### config.mk
export PLATFORM = ihp-sg13g2
export DESIGN_NAME = seg7_scan_ctrl
export DESIGN_NICKNAME = d
export VERILOG_FILES = /design/src/rtl/seg7_scan_ctrl_pkg.sv /design/src/rtl/seg7_scan_ctrl_bcd_to_7seg.sv /design/src/rtl/seg7_scan_ctrl.sv
export SDC_FILE = /design/constraint.sdc
export NUM_CORES = 1
export LEC_CHECK = 0
export BUFFER_PORTS_ARGS = -buffer_cell sg13g2_buf_2
export CAP_MARGIN = 15
export CORE_MARGIN = 20
export CORE_UTILIZATION = 45
export CTS_BUF_LIST = sg13g2_buf_4
export DETAILED_ROUTE_END_ITERATION = 7
export PLACE_DENSITY = 0.72
export SETUP_SLACK_MARGIN = 0.5
export SLEW_MARGIN = 10
export SYNTH_ARGS = -nofsm -noshare
export SYNTH_HDL_FRONTEND = slang
export SYNTH_SLANG_ARGS = --single-unit
### constraint.sdc
create_clock -name i_clk -period 3.6 [get_ports i_clk]
set_input_delay 0.18 -clock i_clk [delete_from_list [all_inputs] [get_ports i_clk]]
set_output_delay 0.18 -clock i_clk [all_outputs]
set_load 0.02 [all_outputs]
### src/rtl/seg7_scan_ctrl_pkg.sv
// rtl/seg7_scan_ctrl_pkg.sv - shared constants for the 7-segment scan controller
//
// Purpose: FSM state encoding, blank patterns and the anode select helper.
// Ports:   none (package).
package seg7_scan_ctrl_pkg;

  localparam logic [1:0] ST_OFF   = 2'd0;
  localparam logic [1:0] ST_GAP   = 2'd1;
  localparam logic [1:0] ST_DRIVE = 2'd2;

  localparam logic [6:0] SEG_BLANK = 7'h7F;
  localparam logic [3:0] AN_OFF    = 4'hF;

  // Active-low one-cold anode pattern for digit index i.
  function automatic logic [3:0] an_onehot(input logic [1:0] i);
    logic [3:0] an;
    an    = AN_OFF;
    an[i] = 1'b0;
    return an;
  endfunction

endpackage

### src/rtl/seg7_scan_ctrl_bcd_to_7seg.sv
// rtl/seg7_scan_ctrl_bcd_to_7seg.sv - BCD to active-low gfedcba segment decoder
//
// Purpose: combinational decode of one BCD nibble; nibbles above 9 are blank.
// Ports:   bcd (in, 4)  digit value
//          seg (out, 7) cathodes gfedcba, active low
module seg7_scan_ctrl_bcd_to_7seg
  import seg7_scan_ctrl_pkg::*;
(
  input  logic [3:0] bcd,
  output logic [6:0] seg
);

  always_comb begin
    seg = SEG_BLANK;
    case (bcd)
      4'd0:    seg = 7'b1000000;
      4'd1:    seg = 7'b1111001;
      4'd2:    seg = 7'b0100100;
      4'd3:    seg = 7'b0110000;
      4'd4:    seg = 7'b0011001;
      4'd5:    seg = 7'b0010010;
      4'd6:    seg = 7'b0000010;
      4'd7:    seg = 7'b1111000;
      4'd8:    seg = 7'b0000000;
      4'd9:    seg = 7'b0010000;
      default: seg = SEG_BLANK;
    endcase
  end

endmodule

### src/rtl/seg7_scan_ctrl.sv
// rtl/seg7_scan_ctrl.sv - time-multiplexed 4-digit common-anode display scanner
//
// Purpose: latches BCD digits + dp mask into a pending register, copies them to
//          the active register at each frame start (tear-free), and scans the
//          anodes with a blanking gap at the start of every digit slot.
// Config:  SEG7_LZB_EN - when defined, leading zeros on digits 3..1 are blanked.
// Ports:   i_clk, i_rst (async, active high)
//          i_digits[15:0] BCD digits, [3:0] = rightmost; i_dp_mask[3:0] dp request
//          i_load capture strobe; i_enable scan enable
//          o_seg[6:0] gfedcba active low; o_dp active low; o_an[3:0] active low
//          o_digit_sel[1:0] digit index of the current slot
module seg7_scan_ctrl
  import seg7_scan_ctrl_pkg::*;
#(
  parameter int REFRESH_DIV = 100_000,
  parameter int GAP_CYCLES  = 1_000
) (
  input  logic        i_clk,
  input  logic        i_rst,
  input  logic [15:0] i_digits,
  input  logic [3:0]  i_dp_mask,
  input  logic        i_load,
  input  logic        i_enable,
  output logic [6:0]  o_seg,
  output logic        o_dp,
  output logic [3:0]  o_an,
  output logic [1:0]  o_digit_sel
);

  localparam int CW = $clog2(REFRESH_DIV);
  localparam logic [CW-1:0] CNT_LAST = CW'(REFRESH_DIV - 1);
  localparam logic [CW-1:0] GAP_LAST = CW'(GAP_CYCLES - 1);
  // Every slot starts here; with no gap the slot is lit from its first cycle.
  localparam logic [1:0] ST_START = (GAP_CYCLES == 0) ? ST_DRIVE : ST_GAP;

  logic [1:0]    state;
  logic [CW-1:0] cnt;
  logic [1:0]    idx;
  logic [15:0]   pend_digits, act_digits;
  logic [3:0]    pend_dp, act_dp;

  // First cycle of a digit-0 slot: active is reloaded from pending.
  logic copy_now;
  assign copy_now = (state != ST_OFF) && (cnt == '0) && (idx == 2'd0);

  // Bypass so the output registered on the copy cycle already shows the new
  // frame (matters when the slot is lit from its first cycle).
  logic [15:0] cur_digits;
  logic [3:0]  cur_dp;
  assign cur_digits = copy_now ? pend_digits : act_digits;
  assign cur_dp     = copy_now ? pend_dp     : act_dp;

  logic [3:0] nibble;
  logic [6:0] dec_seg;
  assign nibble = cur_digits[{idx, 2'b00} +: 4];

  seg7_scan_ctrl_bcd_to_7seg u_dec (
    .bcd (nibble),
    .seg (dec_seg)
  );

  logic lzb_blank;
`ifdef SEG7_LZB_EN
  always_comb begin
    lzb_blank = 1'b0;
    case (idx)
      2'd3:    lzb_blank = (cur_digits[15:12] == 4'd0);
      2'd2:    lzb_blank = (cur_digits[15:8]  == 8'd0);
      2'd1:    lzb_blank = (cur_digits[15:4]  == 12'd0);
      default: lzb_blank = 1'b0;
    endcase
  end
`else
  assign lzb_blank = 1'b0;
`endif

  // Gating with i_enable darkens the pins on the same edge that leaves DRIVE.
  logic drive_now, sel_now;
  assign drive_now = i_enable && (state == ST_DRIVE);
  assign sel_now   = i_enable && (state != ST_OFF);

  always_ff @(posedge i_clk or posedge i_rst) begin
    if (i_rst) begin
      state <= ST_OFF;
      cnt   <= '0;
      idx   <= 2'd0;
    end else if (!i_enable) begin
      state <= ST_OFF;
      cnt   <= '0;
      idx   <= 2'd0;
    end else begin
      case (state)
        ST_OFF: begin
          state <= ST_START;
          cnt   <= '0;
          idx   <= 2'd0;
        end
        ST_GAP: begin
          if (cnt == GAP_LAST) state <= ST_DRIVE;
          cnt <= cnt + CW'(1);
        end
        ST_DRIVE: begin
          if (cnt == CNT_LAST) begin
            cnt   <= '0;
            idx   <= idx + 2'd1;
            state <= ST_START;
          end else begin
            cnt <= cnt + CW'(1);
          end
        end
        default: state <= ST_OFF;
      endcase
    end
  end

  always_ff @(posedge i_clk or posedge i_rst) begin
    if (i_rst) begin
      pend_digits <= '0;
      pend_dp     <= '0;
      act_digits  <= '0;
      act_dp      <= '0;
    end else begin
      // A load coinciding with the copy lands in pending; active gets the old one.
      if (i_load) begin
        pend_digits <= i_digits;
        pend_dp     <= i_dp_mask;
      end
      if (copy_now) begin
        act_digits <= pend_digits;
        act_dp     <= pend_dp;
      end
    end
  end

  always_ff @(posedge i_clk or posedge i_rst) begin
    if (i_rst) begin
      o_seg       <= SEG_BLANK;
      o_dp        <= 1'b1;
      o_an        <= AN_OFF;
      o_digit_sel <= 2'd0;
    end else begin
      o_an        <= drive_now ? an_onehot(idx) : AN_OFF;
      o_seg       <= (drive_now && !lzb_blank) ? dec_seg : SEG_BLANK;
      o_dp        <= drive_now ? ~cur_dp[idx] : 1'b1;
      o_digit_sel <= sel_now ? idx : 2'd0;
    end
  end

endmodule

==> summary.txt, run 1 <==
status = finished with violations
failing checks = max-fanout violations
Total Die Area = 24400 um2
Final Max Tran Viols = 0
crit end category = flop
largest net degree at the start of global routing = 17
gr usage total = 5.25%
sequential fraction of the synthesis area = 60.5%
worst-margin pin slew = 0.379 ns
Die H = 156 um
pins over their fanout limit = 1
VDD IR-drop max = 4.46 mV
Hold Path Class = input pin to flop
setup bufs post-CTS = 0
clock network power share = 20.2%
combinational power share = 9.8%
Syn Nets = 298
cells on worst reg2reg path = 10
CP Class = flop to flop
Tap Cells = 0
Yosys warnings = 1
final setup skew = 0.00566 ns
post-synth cell types = 34
Core Util, Final = 51.2%
RSZ-0062 raised after global routing = no
CORE AREA = 13100 um2
Initial Utilization = 46.3%
maximum clock frequency = 0.449 GHz
# Max-Cap Violations = 0
Layout Cells excl Fill = 344
Post-synth top cells = 75 x dfrbpq_1, 29 x mux2_1, 25 x nor2_1
P_int = 1480 uW
final instance area = 6720 um2
number of port buffers = 37
Setup crit start kind = flop
post-synth top area share = 60.5%
synthesized area = 6070 um2
Req. time, crit path = 3.74 ns
switch share = 16.1%
Clk Latency, worst-skew pair = 0.29 ns
Die W = 156 um
ratio of cells with drive above 1 in the final layout = 20.6%
DP Cell Count = 322
routed wire length = 8970 um
Layout Nets = 365
Yosys top cell by area = dfrbpq_1
Mapped Avg Cell Area = 22.2 um2
DR vias/cell = 6.29
Sequential Power Share = 70.0%
CTS Hold Buffers Added = 0
critical path peak fanout = 8
Root Buffer = buf_4
Post-Synthesis Cells = 274
cell row count = 30
DP Area = 6450 um2
# clock sinks = 75
Total Power = 1770 uW
drt initial violations = 109
most frequent cell after synthesis = dfrbpq_1
H-tree levels = 4
vias = 2163
top cells by area, synth = dfrbpq_1 61%, mux2_1 8.7%, mux2_2 3.6%, mux4_1 3.1%, nor2_1 3.0%
Slew HR = 84.9%
DP HPWL = 6760 um
drt first pass iters = 4
prevailing post-synth register cell = dfrbpq_1
P_leak = 0.436 uW
Final min period = 2.23 ns
global-route wire length before repair = 14200 um
final hold vios = 0
PostCTS Resize Cnt = 0
grt total ovfl = 0
wire per inst = 26.1 um
Detail Route Antenna Nets = 0
antenna cells = 0
initial antenna violation count = 0
CTS tree = built
setup tns final = 0 ns
final setup fails = 0
Critical Path AT = 2.37 ns
register clock-pin slew on the reported worst setup and hold paths = 0.04 ns
DRC violations left = 0
Area Growth Syn to Fin = 10.7%
Cell Pwr Density = 263 nW/um2
Worst Hold Depth = 2
vias in the first global route = 2263
# IOs = 38
switching pwr = 285 uW
number of synthesized register bits = 75
cts bufs inserted = 17
crit share post-route = 61.9%
Placer Congestion = 0.482
Clock Path Buffers = 2
## path summary, 6_finish.rpt
| path | slack (ns) | end | from |
|---|---|---|---|
| min | 0.08 | pend_digits[15]$_DFFE_PP0P_ | i_digits[15] |
| max in group asynchronous | 2.56 | o_seg[6]$_DFF_PP1_ | i_rst |
| max reg2reg | 1.37 | o_seg[4]$_DFF_PP1_ | cnt[11]$_DFFE_PP0P_ |
| min reg2reg | 0.32 | pend_digits[15]$_DFFE_PP0P_ | pend_digits[15]$_DFFE_PP0P_ |
| min in group asynchronous | 0.24 | cnt[4]$_DFFE_PP0P_ | i_rst |
| max | 1.37 | o_seg[4]$_DFF_PP1_ | cnt[11]$_DFFE_PP0P_ |
## critical path: stages (launching register included)
cell and delay, ns:
dfrbpq_1 0.21, or4_1 0.23, or3_1 0.17, nor3_2 0.31, buf_1 0.24, mux2_2 0.22, mux4_1 0.23, buf_1 0.15
nor2_1 0.15, a21oi_1 0.06, nor3_1 0.12
## logic make-up (layout without fill, tap and decap cells)
group           count (synthesis)  count (layout)  share of synthesized area [%]
simple gates                   87              87                           13.0
flops                          75              75                           60.5
mux                            45              45                           15.4
buf+inv                        27              97                           3.38
compound gates                 24              24                           3.88
xor+xnor                       16              16                           3.82
## per-stage QoR
step,hold WS [ns],worst slack (ns)
6_report,0.0812,1.37
4_1_cts,0.0704,1.39
2_1_floorplan,0.289,1.89
3_3_place_gp,0.312,1.48
5_1_grt,0.0538,1.26
3_5_place_dp,0.309,1.41
## final cells by class
cell class | count | area, um2
Fill cell | 716 | 6400
Clock inverter | 5 | 27.2
Timing Repair Buffer | 56 | 474
Multi-Input combinational cell | 172 | 2190
Sequential cell | 75 | 3670
Clock buffer | 17 | 247
Inverter | 19 | 107
## state kept, by name, summed over array words and instances (netlist names), 4 cells and up
name         cells
cnt             17
act_digits      16
pend_digits     16
o_seg            7
act_dp           4
o_an             4
pend_dp          4
## power groups by stage
stage                     logic (uW)  registers (uW)  clock network (uW)
after floorplan                  141            1250                   0
after global placement           166            1250                   0
after detailed placement         173            1250                   0
after CTS                        173            1240                 366
after global routing             189            1240                 396
final                            174            1240                 357
## routing by layer
metal / vias up / GRT usage [%] / wire, um
Metal5: - / 0 / 4
Metal4: 2 / 0 / 201
Metal3: 44 / 8.42 / 4060
Metal1: 1149 / - / -
Metal2: 968 / 13.1 / 4700
## cell usage in the layout, fill, tap and decap left out
cell type,synthesis,final
nor2b_2,1,1
or3_1,1,1
o21ai_1,7,7
buf_4,1,17
buf_1,5,19
buf_2,0,37
and4_1,2,2
nor2b_1,4,4
nand2b_1,4,4
nor3_1,8,8
a21o_1,1,1
nand2_1,13,13
and3_1,4,4
or2_1,2,2
mux2_1,29,29
or2_2,2,2
nor3_2,1,1
xor2_1,11,11
or4_1,2,2
and2_1,5,5
inv_2,2,2
nor2_1,25,25
nand3b_1,1,1
nand4_1,5,5
a221oi_1,2,2
nand3_1,6,6
inv_1,17,22
a21oi_1,12,12
mux2_2,11,11
a22oi_1,2,2
nor4_1,1,1
mux4_1,5,5
xnor2_1,5,5
dfrbpq_1,75,75
Note: power is estimated with default switching activity, not from simulation.
==> inputs of run 2 (changes only) <==
- clock period: 3.6 -> 2.2 ns (I/O delays scaled with it)
==> summary.txt, run 2 (synthesized netlist as in run 1, its figures left out) <==
grt total ovfl = 0 (unchanged)
largest net degree at the start of global routing = 17 (unchanged)
Cell Pwr Density = 406 nW/um2 (+54%)
CORE AREA = 13100 um2 (unchanged)
Setup crit start kind = flop
critical path peak fanout = 8 (unchanged)
DP Area = 6470 um2 (+0.31%)
# IOs = 38 (unchanged)
CTS tree = built
Hold Path Origin = i_enable
max reg flops = 17 (unchanged)
drt first pass iters = 4 (unchanged)
status = finished with violations
DR vias/cell = 5.94 (-5.5%)
Reg2Reg Setup Slack = 0.39 ns (-0.98 ns)
most frequent cells in the layout = 67 x dfrbpq_1, 43 x buf_2, 41 x buf_1, 29 x mux2_1, 24 x nor2_1
drt initial violations = 119 (+9.2%)
register clock-pin slew on the reported worst setup and hold paths = 0.04 ns (about the same)
Clk Latency, worst-skew pair = 0.28 ns (about the same)
failing checks = max-fanout violations
Tap Cells = 0 (unchanged)
pre-CTS setup slack = 0.250 ns (-1.16 ns)
Clock Path Buffers = 2 (unchanged)
cells on worst reg2reg path = 11 (+1)
Top delay family on crit path = simple AND/OR/NAND/NOR gates
Req. time, crit path = 2.35 ns (-1.39 ns)
initial antenna violation count = 0 (unchanged)
Area Growth Syn to Fin = 21.3%
critical path cell sequence = or4_1 -> or3_1 -> nor3_2 -> buf_8 -> mux2_2 -> mux4_1 -> buf_2 -> nor2_2 -> buf_1 -> a21oi_2 -> nor3_2
worst r2r src = cnt[14]$_DFFE_PP0P_
crit end category = flop
final instance area = 7370 um2 (+9.6%)
Detail Route Antenna Nets = 0 (unchanged)
Critical Path AT = 1.96 ns (-0.41 ns)
most flop-heavy register = cnt
Largest regs = cnt: 17 flops, act_digits: 16 flops, pend_digits: 16 flops
Worst Hold End = o_an[0]$_DFF_PP1_
most common cell after layout, fill and taps aside = dfrbpq_1
multi-input logic area = 2210 um2 (+0.74%)
DP HPWL = 6600 um (-2.4%)
vias = 2346 (+8.5%)
Worst Hold Depth = 3 (+1)
slowest library cell on the worst path = mux4_1
RSZ-0062 raised after global routing = yes
max incr delay on CP = 0.26 ns (-0.05 ns)
DRC violations left = 0 (unchanged)
VDD IR-drop max = 6.95 mV (+56%)
Layout Nets = 416 (+14%)
routed wire length = 9510 um (+6.0%)
final setup fails = 0 (unchanged)
setup ws final = 0.388 ns (-0.983 ns)
Core Util, Final = 56.2% (+4.9 points)
critical path's most frequent cell = nor3_2
wire per inst = 24.1 um (-7.7%)
antenna cells = 0 (unchanged)
number of port buffers = 37 (unchanged)
vias in the first global route = 2399 (+6.0%)
setup tns final = 0 ns (unchanged)
maximum clock frequency = 0.552 GHz (+23%)
Total Die Area = 24400 um2 (unchanged)
final setup skew = 0.00642 ns (+0.000768 ns)
crit share post-route = 82.4% (+20 points)
Slew HR = 86.7% (+1.8 points)
Reg2Reg Capture Point = o_seg[4]$_DFF_PP1_
Root Buffer = buf_4
cell row count = 30 (unchanged)
# clock sinks = 75 (unchanged)
Die H = 156 um (unchanged)
Die W = 156 um (unchanged)
Final Max Tran Viols = 0 (unchanged)
Hold Path Class = input pin to flop
ratio of cells with drive above 1 in the final layout = 23.5% (+2.9 points)
cts bufs inserted = 17 (unchanged)
global-route wire length before repair = 15000 um (+6.1%)
CP Class = flop to flop
# fillers = 662 (-7.5%)
P_leak = 0.412 uW (-5.4%)
gr usage total = 5.49% (+0.24 points)
# Max-Cap Violations = 0 (unchanged)
WP buf/inv = 3 (+1)
Initial Utilization = 46.3% (unchanged)
H-tree levels = 4 (unchanged)
final hold vios = 0 (unchanged)
Final min period = 1.81 ns (-0.417 ns)
Placer Congestion = 0.486 (+0.75%)
pins over their fanout limit = 1 (unchanged)
register area = 3690 um2 (+0.40%)
worst-margin pin slew = 0.334 ns (-0.0446 ns)
-- run 2: how the worst max path moves through the flow --
stage / start / to / cells past startpoint
floorplan: cnt[11]$_DFFE_PP0P_ / o_seg[3]$_DFF_PP1_ / 9
finish: cnt[14]$_DFFE_PP0P_ / o_seg[4]$_DFF_PP1_ / 11
global route: cnt[12]$_DFFE_PP0P_ / o_seg[3]$_DFF_PP1_ / 9
CTS: cnt[10]$_DFFE_PP0P_ / o_seg[3]$_DFF_PP1_ / 9
global placement: cnt[11]$_DFFE_PP0P_ / o_seg[4]$_DFF_PP1_ / 9
detailed placement: cnt[11]$_DFFE_PP0P_ / o_seg[3]$_DFF_PP1_ / 9
-- run 2: what timing repair did --
item / 4_1_cts / 5_1_grt
endpoints found under the hold margin: 4 / 16
cloned: 0 / 0
resized for setup: 14 / 9
pin swaps: 9 / 7
setup buffers: 19 / 10
endpoints found under the setup margin: 8 / 8
hold buffers: 4 / 16
-- run 2: cell type report --
| class | count | share of cell area, % |
|---|---|---|
| Clock buffer | 17 | 3.35 |
| Clock inverter | 5 | 0.369 |
| Inverter | 19 | 1.50 |
| Multi-Input combinational cell | 172 | 30.0 |
| Sequential cell | 75 | 50.1 |
| Timing Repair Buffer | 107 | 14.7 |
-- run 2: per-stage QoR --
| step | std cells | hold WS [ns] | total power [uW] |
|---|---|---|---|
| 4_1_cts | 369 | 0.000245 | 2950 |
| 5_1_grt | 395 | 0.0311 | 3100 |
| 6_report | 395 | 0.0579 | 2990 |
| 2_1_floorplan | 274 | 0.225 | 2270 |
| 3_3_place_gp | 324 | 0.298 | 2320 |
| 3_5_place_dp | 324 | 0.299 | 2330 |
-- run 2: layer usage --
layer	up-vias	GRT usage, %	wire, um
Metal5	-	0	0
Metal4	0	0.0381	212
Metal3	48	8.84	4220
Metal2	1048	13.7	5070
Metal1	1250	-	-
-- run 2: power by group --
group	internal, uW	switching [uW]
sequential	1990	32.4
clock	288	302
combinational	211	165
-- run 2: tightest hold or removal path, delay by kind of cell --
| kind | cells | cell delay [ns] |
|---|---|---|
| and+or+nand+nor | 2 | 0.10 |
| buffers and inverters | 1 | 0.09 |
==> inputs of run 3 (changes only) <==
- ABC_AREA: default -> 1
- clock period: 2.2 -> 1.88 ns (I/O delays scaled with it)
==> summary.txt, run 3 <==
Placer Congestion = 0.490 (+0.88%)
routed wire length = 12200 um (+28%)
Clock Path Buffers = 2 (unchanged)
cts bufs inserted = 17 (unchanged)
# IOs = 38 (unchanged)
Syn Nets = 408 (+37%)
Yosys warnings = 1 (unchanged)
Die H = 158 um (+0.97%)
slowest library cell on the worst path = dfrbpq_2
crit share post-route = 83.5% (+1.1 points)
Slew HR = 87.0% (+0.31 points)
wire per inst = 21.9 um (-9.0%)
final setup fails = 0 (unchanged)
max incr delay on CP = 0.20 ns (-0.06 ns)
post-synth cell types = 23 (-32%)
failing checks = max-fanout violations
Root Buffer = buf_4
worst r2r src = cnt[12]$_DFFE_PP0P_
CORE AREA = 13300 um2 (+1.2%)
Detail Route Antenna Nets = 0 (unchanged)
Tap Cells = 0 (unchanged)
Cell Pwr Density = 465 nW/um2 (+15%)
Setup crit start kind = flop
Post-Synthesis Cells = 384 (+40%)
drt first pass iters = 4 (unchanged)
# clock sinks = 75 (unchanged)
maximum clock frequency = 0.637 GHz (+15%)
Critical Path AT = 1.74 ns (-0.22 ns)
CTS tree = built
sequential fraction of the synthesis area = 59.0% (-1.6 points)
WP buf/inv = 3 (unchanged)
H-tree levels = 4 (unchanged)
cell row count = 30 (unchanged)
status = finished with violations
Total Die Area = 24900 um2 (+1.9%)
critical path cell sequence = nor2_2 -> nand3_1 -> nor2_2 -> nand2_2 -> buf_8 -> nand2_2 -> nand2_2 -> nand2_2 -> nand2_2 -> nor2_2 -> inv_2 -> buf_2 -> a21oi_2 -> nor2_2 -> nor2_2
register clock-pin slew on the reported worst setup and hold paths = 0.05 ns (about the same)
Post-synth top cells = 85 x nand2_1, 75 x dfrbpq_1, 54 x inv_1
Final Max Tran Viols = 0 (unchanged)
crit end category = flop
Critical path origin = cnt[12]$_DFFE_PP0P_
final setup skew = 0.0103 ns (+0.00385 ns)
Core Util, Final = 61.8% (+5.6 points)
grt total ovfl = 0 (unchanged)
DP HPWL = 7820 um (+19%)
Largest regs = cnt: 17 flops, act_digits: 16 flops, pend_digits: 16 flops
antenna cells = 0 (unchanged)
Clk Latency, worst-skew pair = 0.29 ns (about the same)
prevailing post-synth register cell = dfrbpq_1
Yosys top cell by area = dfrbpq_1
gr usage total = 6.64% (+1.1 points)
setup tns final = 0 ns (unchanged)
max reg flops = 17 (unchanged)
most frequent cell after synthesis = nand2_1
final hold vios = 0 (unchanged)
Req. time, crit path = 2.05 ns (-0.30 ns)
pins over their fanout limit = 1 (unchanged)
DR vias/cell = 5.65 (-4.9%)
Area Growth Syn to Fin = 31.7%
final instance area = 8210 um2 (+11%)
P_leak = 0.372 uW (-9.8%)
Layout Nets = 566 (+36%)
post-synth top area share = 59.0% (-1.6 points)
# Max-Cap Violations = 0 (unchanged)
drt initial violations = 154 (+29%)
Hold Path Class = input pin to flop
RSZ-0062 raised after global routing = yes
Die W = 158 um (+0.97%)
CP Class = flop to flop
number of port buffers = 37 (unchanged)
DP Area = 6720 um2 (+3.9%)
most flop-heavy register = cnt
Final min period = 1.57 ns (-0.243 ns)
# fillers = 663 (+0.15%)
DRC violations left = 0 (unchanged)
Mapped Avg Cell Area = 16.2 um2 (-27%)
top cells by area, synth = dfrbpq_1 59%, nand2_1 9.9%, nor2_1 5.8%, inv_1 4.7%, mux2_1 4.7%
worst-margin pin slew = 0.327 ns (-0.00765 ns)
Top delay family on crit path = simple AND/OR/NAND/NOR gates
most common cell after layout, fill and taps aside = buf_1
most frequent cells in the layout = 75 x buf_1, 60 x inv_1, 59 x dfrbpq_1, 56 x nand2_1, 46 x buf_2
Hold Path Origin = i_load
number of synthesized register bits = 75 (unchanged)
global-route wire length before repair = 18500 um (+24%)
vias = 3135 (+34%)
Initial Utilization = 46.9% (+0.63 points)
largest net degree at the start of global routing = 17 (unchanged)
VDD IR-drop max = 7.37 mV (+6.0%)
critical path peak fanout = 8 (unchanged)
ratio of cells with drive above 1 in the final layout = 29.2% (+5.6 points)
initial antenna violation count = 0 (unchanged)
synthesized area = 6230 um2 (+2.6%)
vias in the first global route = 3049 (+27%)
-- run 3: cell count changes after synthesis, sizes merged, moves of 5 or more --
| cell | previous run | this run |
|---|---|---|
| nand2 | 13 | 89 |
| inv | 19 | 54 |
| nor2 | 25 | 53 |
| mux2 | 40 | 16 |
| nand3 | 6 | 24 |
| xor2 | 11 | 0 |
| nor3 | 9 | 19 |
| o21ai | 7 | 13 |
| and2 | 5 | 0 |
| mux4 | 5 | 0 |
-- run 3: metrics by stage --
stage | hold WS, ns | total power [uW] | setup WS, ns | std cells
2_1_floorplan | 0.193 | 2790 | 0.470 | 384
3_3_place_gp | 0.260 | 2890 | 0.233 | 438
3_5_place_dp | 0.263 | 2900 | 0.164 | 438
4_1_cts | 0.00346 | 3740 | 0.428 | 523
5_1_grt | 0.00701 | 3980 | 0.220 | 555
6_report | 0.0314 | 3820 | 0.311 | 555
-- run 3: worst paths after layout --
path	end	cells after the start	slack [ns]
hold / removal	pend_digits[4]$_DFFE_PP0P_	2	0.03
min in group asynchronous	pend_digits[2]$_DFFE_PP0P_	2	0.05
setup reg to reg	o_seg[5]$_DFF_PP1_	15	0.31
setup / recovery	o_seg[5]$_DFF_PP1_	15	0.31
max in group asynchronous	o_digit_sel[1]$_DFF_PP0_	5	1.21
hold reg to reg	act_digits[3]$_DFF_PP0_	2	0.30
-- run 3: cells by family (layout without fill, tap and decap cells) --
group / Yosys count / count (layout) / share of synthesized area, %
xor+xnor: 1 / 1 / 0.233
buf+inv: 62 / 233 / 5.79
compound gates: 34 / 34 / 5.24
mux: 16 / 16 / 4.66
flops: 75 / 75 / 59.0
simple gates: 196 / 196 / 25.1
-- run 3: worst register-to-register path, stage by stage (launching register included) --
cell and delay (ns):
dfrbpq_2 0.20, nor2_2 0.07, nand3_1 0.15, nor2_2 0.13, nand2_2 0.11, buf_8 0.11
nand2_2 0.03, nand2_2 0.05, nand2_2 0.03, nand2_2 0.06, nor2_2 0.16, inv_2 0.07
buf_2 0.09, a21oi_2 0.10, nor2_2 0.05, nor2_2 0.04
-- run 3: metal layers --
layer,track usage [%],wire length [um],vias up
Metal5,0,3,-
Metal4,0.131,678,2
Metal3,10.0,5190,117
Metal2,17.3,6280,1403
Metal1,-,-,1613
-- run 3: cell type report --
type	instances	area [um2]	area share, %
multi-input combinational	247	2460	29.9
sequential	75	3700	45.1
timing repair buffer	147	1400	17.1
clock buffer	17	247	3.01
clock inverter	15	81.6	0.994
inverter	54	318	3.87
-- run 3: what timing repair did --
action / CTS / global route
hold buffers: 19 / 2
gates resized for setup: 55 / 40
setup endpoints to repair: 15 / 21
setup buffers: 34 / 30
endpoints found under the hold margin: 19 / 2
cloned: 0 / 0
pin swaps: 17 / 26
-- run 3: where the power goes --
group / internal (uW) / switching, uW
Sequential: 2410 / 48.2
Clock: 353 / 374
Combinational: 288 / 351
